[src/rtl/pipeline_controller_pkg.sv]
// Shared definitions for the pipelined controller: opcode map, control-word
// bit positions and forwarding-select encodings.
package pipeline_controller_pkg;

  typedef enum logic [3:0] {
    OP_ADD   = 4'h0,
    OP_SUB   = 4'h1,
    OP_MUL   = 4'h2,
    OP_DIV   = 4'h3,
    OP_AND   = 4'h4,
    OP_OR    = 4'h5,
    OP_XOR   = 4'h6,
    OP_NOT   = 4'h7,
    OP_LOAD  = 4'h8,
    OP_STORE = 4'h9,
    OP_BEQ   = 4'hA,
    OP_JMP   = 4'hB,
    OP_RSV_C = 4'hC,
    OP_RSV_D = 4'hD,
    OP_RSV_E = 4'hE,
    OP_NOP   = 4'hF
  } opcode_e;

  // Bit positions inside the control word carried in ID/EX.
  localparam int CW_REG_WRITE = 0;
  localparam int CW_MEM_READ  = 1;
  localparam int CW_MEM_WRITE = 2;
  localparam int CW_BRANCH    = 3;
  localparam int CW_ILLEGAL   = 4;
  localparam int CW_W         = 5;

  typedef enum logic [1:0] {
    FWD_RF    = 2'b00,
    FWD_EXMEM = 2'b01,
    FWD_MEMWB = 2'b10
  } fwd_e;

endpackage

[src/rtl/pipeline_controller_forward_unit.sv]
// Operand forwarding select for one EX source register; the younger
// producer in EX/MEM wins over the older one in MEM/WB.
module forward_unit
  import pipeline_controller_pkg::*;
#(
  parameter int REG_ADDR_W = 4
) (
  input  logic [REG_ADDR_W-1:0] rs,
  input  logic                  exmem_reg_write,
  input  logic [REG_ADDR_W-1:0] exmem_rd,
  input  logic                  memwb_reg_write,
  input  logic [REG_ADDR_W-1:0] memwb_rd,
  output logic [1:0]            fwd
);

  always_comb begin
    fwd = FWD_RF;
    if (exmem_reg_write && (exmem_rd != '0) && (exmem_rd == rs))
      fwd = FWD_EXMEM;
    else if (memwb_reg_write && (memwb_rd != '0) && (memwb_rd == rs))
      fwd = FWD_MEMWB;
  end

endmodule

[src/rtl/pipeline_controller.sv]
// Five-stage pipeline controller: ID decode, ID/EX..MEM/WB control registers,
// load-use and multi-cycle DIV hazards, branch flush and operand forwarding.
module pipeline_controller
  import pipeline_controller_pkg::*;
#(
  parameter int OPCODE_W   = 4,
  parameter int REG_ADDR_W = 4,
  parameter int DIV_CYCLES = 4
) (
  input  logic                  clock,
  input  logic                  reset,
  input  logic                  id_valid,
  input  logic [OPCODE_W-1:0]   id_opcode,
  input  logic [REG_ADDR_W-1:0] id_rs1,
  input  logic [REG_ADDR_W-1:0] id_rs2,
  input  logic [REG_ADDR_W-1:0] id_rd,
  input  logic                  branch_taken,
  output logic                  stall,
  output logic                  flush,
  output logic [1:0]            fwd_a,
  output logic [1:0]            fwd_b,
  output logic [OPCODE_W-1:0]   ex_alu_op,
  output logic                  ex_illegal,
  output logic                  div_busy,
  output logic                  mem_mem_read,
  output logic                  mem_mem_write,
  output logic                  wb_reg_write,
  output logic [REG_ADDR_W-1:0] wb_rd
);

  localparam int CNT_W = $clog2(DIV_CYCLES);

  typedef struct packed {
    logic [CW_W-1:0]       ctrl;
    logic [OPCODE_W-1:0]   op;
    logic [REG_ADDR_W-1:0] rs1;
    logic [REG_ADDR_W-1:0] rs2;
    logic [REG_ADDR_W-1:0] rd;
  } id_ex_t;

  typedef struct packed {
    logic                  reg_write;
    logic                  mem_read;
    logic                  mem_write;
    logic [REG_ADDR_W-1:0] rd;
  } ex_mem_t;

  typedef struct packed {
    logic                  reg_write;
    logic [REG_ADDR_W-1:0] rd;
  } mem_wb_t;

  id_ex_t     dec, id_ex, id_ex_d;
  ex_mem_t    ex_mem, ex_mem_d;
  mem_wb_t    mem_wb, mem_wb_d;
  logic [CNT_W-1:0] div_cnt, div_cnt_d;
  logic       load_use, branch_qual;

  // ID decode; an empty ID slot decodes to an all-zero bubble.
  always_comb begin
    // NOTE: every combinational output gets a default first so no path leaves it unassigned (no latch).
    dec = '0;
    if (id_valid) begin
      dec.op  = id_opcode;
      dec.rs1 = id_rs1;
      dec.rs2 = id_rs2;
      dec.rd  = id_rd;
      if (id_opcode <= OPCODE_W'(OP_NOT)) begin
        dec.ctrl[CW_REG_WRITE] = 1'b1;
      end else if (id_opcode == OPCODE_W'(OP_LOAD)) begin
        dec.ctrl[CW_REG_WRITE] = 1'b1;
        dec.ctrl[CW_MEM_READ]  = 1'b1;
      end else if (id_opcode == OPCODE_W'(OP_STORE)) begin
        dec.ctrl[CW_MEM_WRITE] = 1'b1;
      end else if ((id_opcode == OPCODE_W'(OP_BEQ)) || (id_opcode == OPCODE_W'(OP_JMP))) begin
        dec.ctrl[CW_BRANCH] = 1'b1;
      end else if ((id_opcode >= OPCODE_W'(OP_RSV_C)) && (id_opcode <= OPCODE_W'(OP_RSV_E))) begin
        dec.ctrl[CW_ILLEGAL] = 1'b1;
      end
      if (id_rd == '0) dec.ctrl[CW_REG_WRITE] = 1'b0;
    end
  end

  assign div_busy    = (div_cnt != '0);
  assign branch_qual = branch_taken && id_ex.ctrl[CW_BRANCH];
  assign load_use    = id_ex.ctrl[CW_MEM_READ] && (id_ex.rd != '0) && id_valid &&
                       ((id_ex.rd == id_rs1) || (id_ex.rd == id_rs2));
  assign stall       = (load_use && !branch_qual) || div_busy;
  assign flush       = branch_qual;

  // A busy DIV freezes ID/EX; otherwise a hazard or taken branch inserts a bubble.
  always_comb begin
    id_ex_d   = dec;
    div_cnt_d = '0;
    if (div_busy) begin
      id_ex_d   = id_ex;
      div_cnt_d = div_cnt - CNT_W'(1);
    end else if (branch_qual || load_use) begin
      id_ex_d = '0;
    end else if (dec.op == OPCODE_W'(OP_DIV)) begin
      div_cnt_d = CNT_W'(DIV_CYCLES - 1);
    end
  end

  always_comb begin
    ex_mem_d = '0;
    if (!div_busy) begin
      ex_mem_d.reg_write = id_ex.ctrl[CW_REG_WRITE];
      ex_mem_d.mem_read  = id_ex.ctrl[CW_MEM_READ];
      ex_mem_d.mem_write = id_ex.ctrl[CW_MEM_WRITE];
      ex_mem_d.rd        = id_ex.rd;
    end
  end

  always_comb begin
    mem_wb_d.reg_write = ex_mem.reg_write;
    mem_wb_d.rd        = ex_mem.rd;
  end

  always_ff @(posedge clock or negedge reset) begin
    if (!reset) begin
      id_ex   <= '0;
      ex_mem  <= '0;
      mem_wb  <= '0;
      div_cnt <= '0;
    end else begin
      // NOTE: non-blocking so every stage samples its predecessor's pre-edge value.
      id_ex   <= id_ex_d;
      ex_mem  <= ex_mem_d;
      mem_wb  <= mem_wb_d;
      div_cnt <= div_cnt_d;
    end
  end

  forward_unit #(.REG_ADDR_W(REG_ADDR_W)) u_fwd_a (
    .rs              (id_ex.rs1),
    .exmem_reg_write (ex_mem.reg_write),
    .exmem_rd        (ex_mem.rd),
    .memwb_reg_write (mem_wb.reg_write),
    .memwb_rd        (mem_wb.rd),
    .fwd             (fwd_a)
  );

  forward_unit #(.REG_ADDR_W(REG_ADDR_W)) u_fwd_b (
    .rs              (id_ex.rs2),
    .exmem_reg_write (ex_mem.reg_write),
    .exmem_rd        (ex_mem.rd),
    .memwb_reg_write (mem_wb.reg_write),
    .memwb_rd        (mem_wb.rd),
    .fwd             (fwd_b)
  );

  assign ex_alu_op     = id_ex.op;
  assign ex_illegal    = id_ex.ctrl[CW_ILLEGAL];
  assign mem_mem_read  = ex_mem.mem_read;
  assign mem_mem_write = ex_mem.mem_write;
  assign wb_reg_write  = mem_wb.reg_write;
  assign wb_rd         = mem_wb.rd;

endmodule

[config.mk]
export PLATFORM = asap7
export DESIGN_NAME = pipeline_controller
export DESIGN_NICKNAME = d
export VERILOG_FILES = /design/src/rtl/pipeline_controller_pkg.sv /design/src/rtl/pipeline_controller_forward_unit.sv /design/src/rtl/pipeline_controller.sv
export SDC_FILE = /design/constraint.sdc
export NUM_CORES = 1
export LEC_CHECK = 0
export BUFFER_PORTS_ARGS = -buffer_cell BUFx4_ASAP7_75t_R
export CORE_ASPECT_RATIO = 1.2
export CORE_MARGIN = 2
export CORE_UTILIZATION = 58
export CORNER = BC
export CTS_BUF_LIST = BUFx4_ASAP7_75t_R BUFx8_ASAP7_75t_R
export DETAILED_ROUTE_END_ITERATION = 8
export PLACE_DENSITY = 0.83
export SETUP_SLACK_MARGIN = 2.0
export SLEW_MARGIN = 0
export SYNTH_ARGS = -nofsm -noshare
export SYNTH_HDL_FRONTEND = slang
export SYNTH_SLANG_ARGS = --single-unit
export TNS_END_PERCENT = 1
[constraint.sdc]
# times in ps, capacitances in fF
create_clock -name clock -period 225 [get_ports clock]
set_input_delay 0 -clock clock [delete_from_list [all_inputs] [get_ports clock]]
set_output_delay 0 -clock clock [all_outputs]
set_load 0.5 [all_outputs]
==> results.cfg, run 1 <==
[outcome]
status = complete, no violations

[die]
die-area_um2 = 120
core-area_um2 = 45.7
ios = 39
row_count = 27
die_h_um = 11.6
die_w_um = 10.3
initial_core_util = 0.612

[worst_setup_path]
crit_fanout = 12
critical_path_class = reg -> out
rr_worst_depth = 5
critPathLaunchType = flip-flop
cp.required_ps = 225
cp.arrival_ps = 215
cp-end-kind = primary output

[route]
num_vias = 1993
first_pass_iters = 3
routed_wirelength_um = 555
drc = 0
drt_iter0_drc = 28
wire_per_inst_um = 1.64
viasPerCell = 5.90
postRouteAntennaNets = 0

[timing]
final.min_clock_period_ps = 215
slew_headroom = 0.632
hold_viol_final = 0
finalCritPeriodShare = 0.955
max_freq_mhz = 4650
drv_slew = 0
setup_total_negative_slack_ps = 0
hold_ws_ps = 1.88
finalSetupViolCount = 0
rsz0062_at_grt = no
worst_pin_slew_ps = 118
clock_skew_ps = 2.27

[synthesis]
seq_area_frac_synth = 0.474
ys_warn_count = 1
avgSynthCellArea_um2 = 0.145
synth_top_area_share = 0.474
syn_area_um2 = 28.0
synth_cell_types = 20
synth_area_leaders = DFFASRHQNx1 47%, XNOR2x2 14%, AO32x1 8.8%, AND2x2 8.4%, INVx1 6.7%
synth_cells = 193
synth_seq_cells = 35
synth_area_leader_cell = DFFASRHQNx1

[job]
drv_cap = 0

[grt]
overflow = 0
track_usage = 0.0561
grt_max_degree = 36
first_global_vias = 1950
grt_pass1_wl_um = 892

[min_path]
min_path_type = in -> async

[finish]
area.growth.synth_to_final_pct = 30.1
layout.nets = 304
layout-drive-gt1-share = 0.437
num-fill-cells = 225
antenna_cells = 0
final_cell_mix = 43 x INVx1, 43 x BUFx4, 35 x DFFASRHQNx1, 35 x TIEHIx1, 27 x AND2x2
finalNonFillerCells = 338
final_core_util = 0.797

[cts]
cts_buffers = 5
cts_tree = done
cts_setup_buffers = 0
cts_resized = 0
clock-sinks = 35
cts-root-buf = BUFx4
insertion_delay_ps = 41
clkTransAtPathRegs_ps = 15
cts.htree.levels = 2
cts_buffer_depth = 2

[pwr]
power_mw = 0.480
ir_drop_mv = 3.69
cellPowerDensity_mw_per_mm2 = 13200
p_leak_nw = 18.5

[placement]
place.gp.congestion = 0.547
dp_hpwl_um = 406
dp.cells = 307
port_buffers = 38
==> synthesized netlist by cell type <==
library cell / instances
TIEHIx1: 1
OR3x1: 1
OR4x1: 4
BUFx2: 10
AND2x2: 27
BUFx6f: 2
AOI21x1: 1
OA21x2: 1
AO22x2: 2
AO32x1: 21
AND4x1: 10
AO21x2: 1
OA211x2: 1
NAND2x1: 3
INVx1: 43
DFFASRHQNx1: 35
NOR2x1: 4
XNOR2x2: 24
OAI21x1: 1
AND5x1: 1
==> sequential cells by signal, summed over array words and instances, names as in the netlist <==
name and flops:
id_ex 16, ex_mem 5, ex_alu_op 4, wb_rd 4, div_cnt 2, ex_illegal 1, mem_mem_read 1, mem_mem_write 1
wb_reg_write 1
==> power by group <==
part	leakage, nW	switching (mW)	internal, mW
sequential	3.76	0.0169	0.177
combinational	14.1	0.0504	0.0864
clock	0.565	0.0748	0.0745
==> kinds of logic (layout without fill, tap and decap cells) <==
kind of cell,after synthesis,in the layout,share of synthesized area
AOI/OAI and AO/OA,28,29,0.118
xor gates and xnor gates,24,24,0.138
buffers and inverters,55,111,0.104
DFF,35,35,0.474
other,1,35,0.00156
and+or+nand+nor,50,50,0.165
==> cell type report <==
type | count | area [um2] | share of cell area
Clock inverter | 1 | 0.0583 | 0.00160
Sequential cell | 35 | 13.3 | 0.365
Inverter | 43 | 1.88 | 0.0517
Clock buffer | 6 | 0.685 | 0.0188
Timing Repair Buffer | 61 | 5.55 | 0.153
Tap cell | 54 | 1.57 | 0.0433
Multi-Input combinational cell | 103 | 11.8 | 0.325
Tie cell | 35 | 1.53 | 0.0421
==> worst max-delay path: stages, from the launching register on <==
cell         delay (ps)
DFFASRHQNx1          52
XNOR2x2              29
OR4x1                29
AO21x2               30
OAI21x1              12
BUFx4                19
==> metal layers <==
metal | wire (um) | global-route usage
M7 | 0 | 0
M6 | 0 | 0
M5 | 32 | 0.0267
M4 | 46 | 0.0263
M3 | 296 | 0.120
M2 | 180 | 0.101
==> worst paths after layout <==
path	startpoint	end	slack, ps
hold / removal	reset	mem_mem_write	2
setup reg to reg	id_ex[2]	id_ex[19]	41
hold reg to reg	ex_mem[6]	wb_reg_write	38
min in group clock	id_valid	ex_illegal	4
setup / recovery	id_ex[2]	stall	10
max in group asynchronous	reset	id_ex[2]	196
==> repair_timing <==
action,CTS,global route
hold endpoints to repair,58,0
hold buffers,23,0
endpoints found under the setup margin,0,1
==> stage by stage <==
| stage | area (um2) | setup slack, ps |
|---|---|---|
| 2_1_floorplan | 29.5 | 58.4 |
| 3_3_place_gp | 33.9 | 48.8 |
| 3_5_place_dp | 33.9 | 46.2 |
| 4_1_cts | 36.3 | 2.28 |
| 5_1_grt | 36.4 | 5.07 |
| 6_report | 36.4 | 10.1 |
Note: power is estimated with default switching activity, not from simulation.
==> inputs of run 2 (changes only) <==
--- a/config.mk
+++ b/config.mk
@@ -13,7 +13,7 @@
 export CTS_BUF_LIST = BUFx4_ASAP7_75t_R BUFx8_ASAP7_75t_R
 export DETAILED_ROUTE_END_ITERATION = 8
 export PLACE_DENSITY = 0.83
-export SETUP_SLACK_MARGIN = 2.0
+export SETUP_SLACK_MARGIN = 30.0
 export SLEW_MARGIN = 0
 export SYNTH_ARGS = -nofsm -noshare
 export SYNTH_HDL_FRONTEND = slang
==> results.cfg, run 2 (synthesis results as in run 1) <==
[worst_setup_path]
cp-end-kind = primary output
cp.arrival_ps = 199
path_buf_inv = 1
critical_path_class = reg -> out
crit_cells = 5
rr_worst_depth = 6
cp_top_family = flip-flops
crit_fanout = 4
critPathSlowestCell = DFFASRHQNx1
cp_cell_sequence = XNOR2x2 > OR4x1 > AO21x2 > OAI21x1 > BUFx4f
worstSetupStartpoint = id_ex[3]
cp.required_ps = 225
critPathLaunchType = flip-flop
reg2reg_from = id_ex[3]
cp-endpoint = stall
cpPeakStageDelay_ps = 52
r2r_setup_slack_ps = 33
r2r_end = id_ex[19]

[finish]
final_cell_mix = 42 x INVx1, 42 x BUFx4, 35 x DFFASRHQNx1, 35 x TIEHIx1, 27 x AND2x2
largest_reg_flops = 16
layout-drive-gt1-share = 0.446
finalNonFillerCells = 341
reg_top3 = id_ex x16, ex_mem x5
regMostFlops = id_ex
antenna_cells = 0
area.growth.synth_to_final_pct = 31.2
layout.nets = 307

[route]
wl_m3_um = 293
viasPerCell = 5.92
dr_wl_m4_um = 56
top_layer_used = M5
postRouteAntennaNets = 0
wire_per_inst_um = 1.62
wl_m2_um = 175
routed_wirelength_um = 553
first_pass_iters = 4
drc = 0
drt_iter0_drc = 29
num_vias = 2020

[timing]
worst_pin_slew_ps = 115
finalSetupViolCount = 0
clock_skew_ps = 2.32
max_freq_mhz = 5040
setup_total_negative_slack_ps = 0
final.min_clock_period_ps = 199
hold_ws_ps = 2.35
finalCritPeriodShare = 0.882
drv_slew = 0
slew_headroom = 0.640
rsz0062_at_grt = yes
hold_viol_final = 0

[min_path]
min_path_type = in -> async

[placement]
place.gp.congestion = 0.547
dp.cells = 307
port_buffers = 38
dp_hpwl_um = 406

[pwr]
cellPowerDensity_mw_per_mm2 = 13100
ir_drop_mv = 3.69
p_leak_nw = 18.9

[die]
die_h_um = 11.6
die_w_um = 10.3
die-area_um2 = 120
initial_core_util = 0.612
row_count = 27
ios = 39
core-area_um2 = 45.7

[cts]
cts-root-buf = BUFx4
cts.htree.levels = 2
clock-sinks = 35
cts_buffer_depth = 2
cts_tree = done
clkTransAtPathRegs_ps = 15
insertion_delay_ps = 41
cts_buffers = 5

[grt]
grt_max_degree = 36
track_usage = 0.0571
grt_pass1_wl_um = 905
first_global_vias = 1975
overflow = 0

[job]
drv_cap = 0

[outcome]
status = complete, no violations
run 2: worst min path at each step:
stage	start	slack (ps)	cells past startpoint	endpoint
floorplan	reset	-17	0	div_cnt[0]
global placement	reset	13	1	mem_mem_write
detailed placement	reset	13	1	wb_reg_write
CTS	id_valid	3	3	ex_illegal
global route	id_valid	4	3	ex_illegal
finish	reset	2	3	mem_mem_write
run 2: area by class of cell:
| class | count | area, um2 |
|---|---|---|
| clock buffers | 6 | 0.685 |
| clock inverters | 1 | 0.0583 |
| fillers | 226 | 8.98 |
| inverters | 43 | 1.90 |
| multi-input cells | 103 | 11.8 |
| flip-flops and latches | 35 | 13.3 |
| well taps | 54 | 1.57 |
| tie cells | 35 | 1.53 |
| repair buffers | 64 | 5.83 |
run 2: timing repair:
action | 4_1_cts | 5_1_grt
setup buffers | 2 | 1
setup endpoints to repair | 2 | 2
endpoints found under the hold margin | 58 | 0
hold buffers | 23 | 0
pin swaps | 1 | 7
cloned | 1 | 0
gates resized for setup | 1 | 1
run 2: worst reg2reg max path, stage by stage, from the launching register on:
cell,delay (ps)
DFFASRHQNx1,52
XNOR2x2,30
OR4x1,28
AO21x2,22
BUFx3,20
AO32x1,23
BUFx2,14
run 2: where the power goes:
group | internal, mW | switching, mW
clock network | 0.0745 | 0.0746
logic | 0.0875 | 0.0510
registers | 0.177 | 0.0168
run 2: stage by stage:
step / utilization / area (um2) / total power [mW] / setup slack [ps]
after floorplan: - / 29.5 / 0.289 / 58.4
after CTS: 0.801 / 36.6 / 0.482 / 25.0
final: 0.803 / 36.7 / 0.481 / 26.5
after global routing: 0.803 / 36.7 / 0.496 / 22.6
after global placement: 0.742 / 33.9 / 0.324 / 48.8
after detailed placement: 0.742 / 33.9 / 0.326 / 46.2
run 2: layer usage:
layer	vias to the layer above	global-route usage
M6	0	0
M2	1099	0.104
M7	-	0
M4	24	0.0266
M3	116	0.123
M1	781	-
M5	0	0.0240
==> inputs of run 3 (changes only) <==
--- a/config.mk
+++ b/config.mk
@@ -17,5 +17,7 @@
 export SLEW_MARGIN = 0
 export SYNTH_ARGS = -nofsm -noshare
 export SYNTH_HDL_FRONTEND = slang
+export SYNTH_HIERARCHICAL = 1
+export SYNTH_MINIMUM_KEEP_SIZE = 0
 export SYNTH_SLANG_ARGS = --single-unit
 export TNS_END_PERCENT = 1
==> results.cfg, run 3 <==
[synthesis]
avgSynthCellArea_um2 = 0.141
synth_top_area_share = 0.466
synthSimpleGateAreaFrac = 0.157
synth-main-ff-cell = DFFASRHQNx1
syn_area_um2 = 28.5
synth_area_leader_cell = DFFASRHQNx1
synthAdderAreaFrac = 0
ys_warn_count = 34
synth_compound_area_frac = 0.143
synth_area_leaders = DFFASRHQNx1 47%, AO32x1 8.6%, INVx1 7.5%, XNOR2x2 6.8%, AND3x1 5.2%
async_reset_ff_frac = 1.00
synth-xor-area-share = 0.114
synth_comb_area_leader = simple AND/OR/NAND/NOR gates
synth_cell_types = 25
synth_cells = 202
synth.most_common_cell = INVx1
seq_area_frac_synth = 0.466
synth_commonest_cells = 49 x INVx1, 35 x DFFASRHQNx1, 21 x AO32x1, 17 x AND3x1, 13 x BUFx2
synth_seq_cells = 35

[grt]
track_usage = 0.0604
overflow = 0
first_global_vias = 2008
grt_pass1_wl_um = 965
grt_max_degree = 36

[finish]
regMostFlops = id_ex
final_cell_mix = 47 x INVx1, 43 x BUFx4, 35 x DFFASRHQNx1, 35 x TIEHIx1, 21 x AO32x1
reg_top3 = id_ex x16, ex_mem x5
layout-drive-gt1-share = 0.355
final_core_util = 0.801
largest_reg_flops = 16
area.growth.synth_to_final_pct = 29.6
layout.nets = 309
layout_commonest_cell = INVx1
antenna_cells = 0
design_area_um2 = 36.9

[pwr]
ir_drop_mv = 3.10
p_leak_nw = 18.8
cellPowerDensity_mw_per_mm2 = 13800

[route]
dr_wl_m4_um = 72
wire_per_inst_um = 1.73
viasPerCell = 6.07
first_pass_iters = 4
wl_m2_um = 175
drc = 0
routed_wirelength_um = 594
num_vias = 2088
drt_iter0_drc = 61
wl_m3_um = 328
postRouteAntennaNets = 0

[die]
die_w_um = 10.4
row_count = 27
ios = 39
initial_core_util = 0.618
die-area_um2 = 121
core-area_um2 = 46.1
die_h_um = 11.7

[worst_setup_path]
cp_cell_sequence = XNOR2x2 > OR4x1 > AO21x2 > OAI21x1 > BUFx4f
cpPeakStageDelay_ps = 53
critPathLaunchType = flip-flop
rr_worst_depth = 5
critical_path_class = reg -> out
cp.required_ps = 225
critPathSlowestCell = DFFASRHQNx1
cp.arrival_ps = 200
cp-end-kind = primary output
crit_fanout = 4

[cts]
cts_tree = done
cts.htree.levels = 2
cts_buffers = 5
clock-sinks = 35
insertion_delay_ps = 41
clkTransAtPathRegs_ps = 16
cts-root-buf = BUFx4
cts_buffer_depth = 2

[job]
drv_cap = 0

[outcome]
status = complete, no violations

[timing]
clock_skew_ps = 3.11
final.min_clock_period_ps = 200
finalSetupViolCount = 0
hold_ws_ps = 0.146
finalCritPeriodShare = 0.889
max_freq_mhz = 5000
rsz0062_at_grt = yes
drv_slew = 0
setup_total_negative_slack_ps = 0
hold_viol_final = 0
worst_pin_slew_ps = 122
slew_headroom = 0.620

[placement]
port_buffers = 38
dp_hpwl_um = 423
placed_area_um2 = 34.2
place.gp.congestion = 0.568

[min_path]
min_path_type = in -> async
-- run 3: changes by cell type in the layout (fill, tap and decap cells not counted), sizes merged, moves of 4 or more --
cell / delta
AND2: -19
AND3: +17
AND4: -6
INV: +5
OR3: +4
XNOR2: -10
XOR2: +6
-- run 3: power by group --
part / internal (mW) / leakage (nW) / total (mW) / switching [mW]
clock: 0.103 / 0.761 / 0.180 / 0.0767
combinational: 0.0806 / 14.2 / 0.145 / 0.0643
sequential: 0.176 / 3.76 / 0.184 / 0.00729
-- run 3: timing repair --
| item | 4_1_cts | 5_1_grt |
|---|---|---|
| setup buffers | 1 | 0 |
| endpoints found under the setup margin | 4 | 3 |
| pin swaps | 1 | 6 |
| hold buffers | 20 | 0 |
| endpoints found under the hold margin | 55 | 0 |
| cloned | 1 | 0 |
| gates resized for setup | 1 | 2 |
-- run 3: cell families (layout without fill, tap and decap cells) --
kind of cell	count (synthesis)	in the layout
AOI/OAI and AO/OA	34	35
other	1	35
xor gates and xnor gates	20	20
DFF	35	35
and+or+nand+nor	48	48
buffers and inverters	64	117
-- run 3: metrics by stage --
| stage | worst slack (ps) | cells | power (mW) |
|---|---|---|---|
| 2_1_floorplan | 58.1 | 236 | 0.287 |
| 3_3_place_gp | 47.9 | 314 | 0.323 |
| 3_5_place_dp | 45.6 | 314 | 0.324 |
| 4_1_cts | 23.7 | 344 | 0.508 |
| 5_1_grt | 21.4 | 344 | 0.522 |
| 6_report | 25.0 | 344 | 0.509 |
-- run 3: critical path: cells and delay by family, from the launching register on --
family | cells | cell delay [ps]
buffers and inverters | 1 | 14
XOR/XNOR | 1 | 30
AO/OA/AOI/OAI | 2 | 32
flip-flops | 1 | 53
AND/OR/NAND/NOR | 1 | 29
-- run 3: cell type report --
cell class	instances	area [um2]
Sequential cell	35	13.3
Multi-Input combinational cell	103	11.9
Fill cell	228	9.17
Timing Repair Buffer	60	5.53
Inverter	49	2.17
Tap cell	54	1.57
Tie cell	35	1.53
Clock buffer	8	0.962
-- run 3: final timing paths --
path                         startpoint  slack, ps      endpoint
min in group clock         id_opcode[3]        0.4     id_ex[16]
min                               reset        0.1  ex_alu_op[3]
max in group asynchronous         reset        193  ex_alu_op[2]
max                            id_ex[3]         25         stall
max reg2reg                    id_ex[3]         40     id_ex[19]
min reg2reg                   ex_mem[6]         36  wb_reg_write
-- run 3: routing by layer --
layer  vias up  share of wire  track usage
M1         811              -            -
M2        1110           0.29        0.110
M3         146           0.55        0.139
M4          21           0.12       0.0250
M5           0          0.029       0.0156
M6           0              0            0
M7           -              0            0
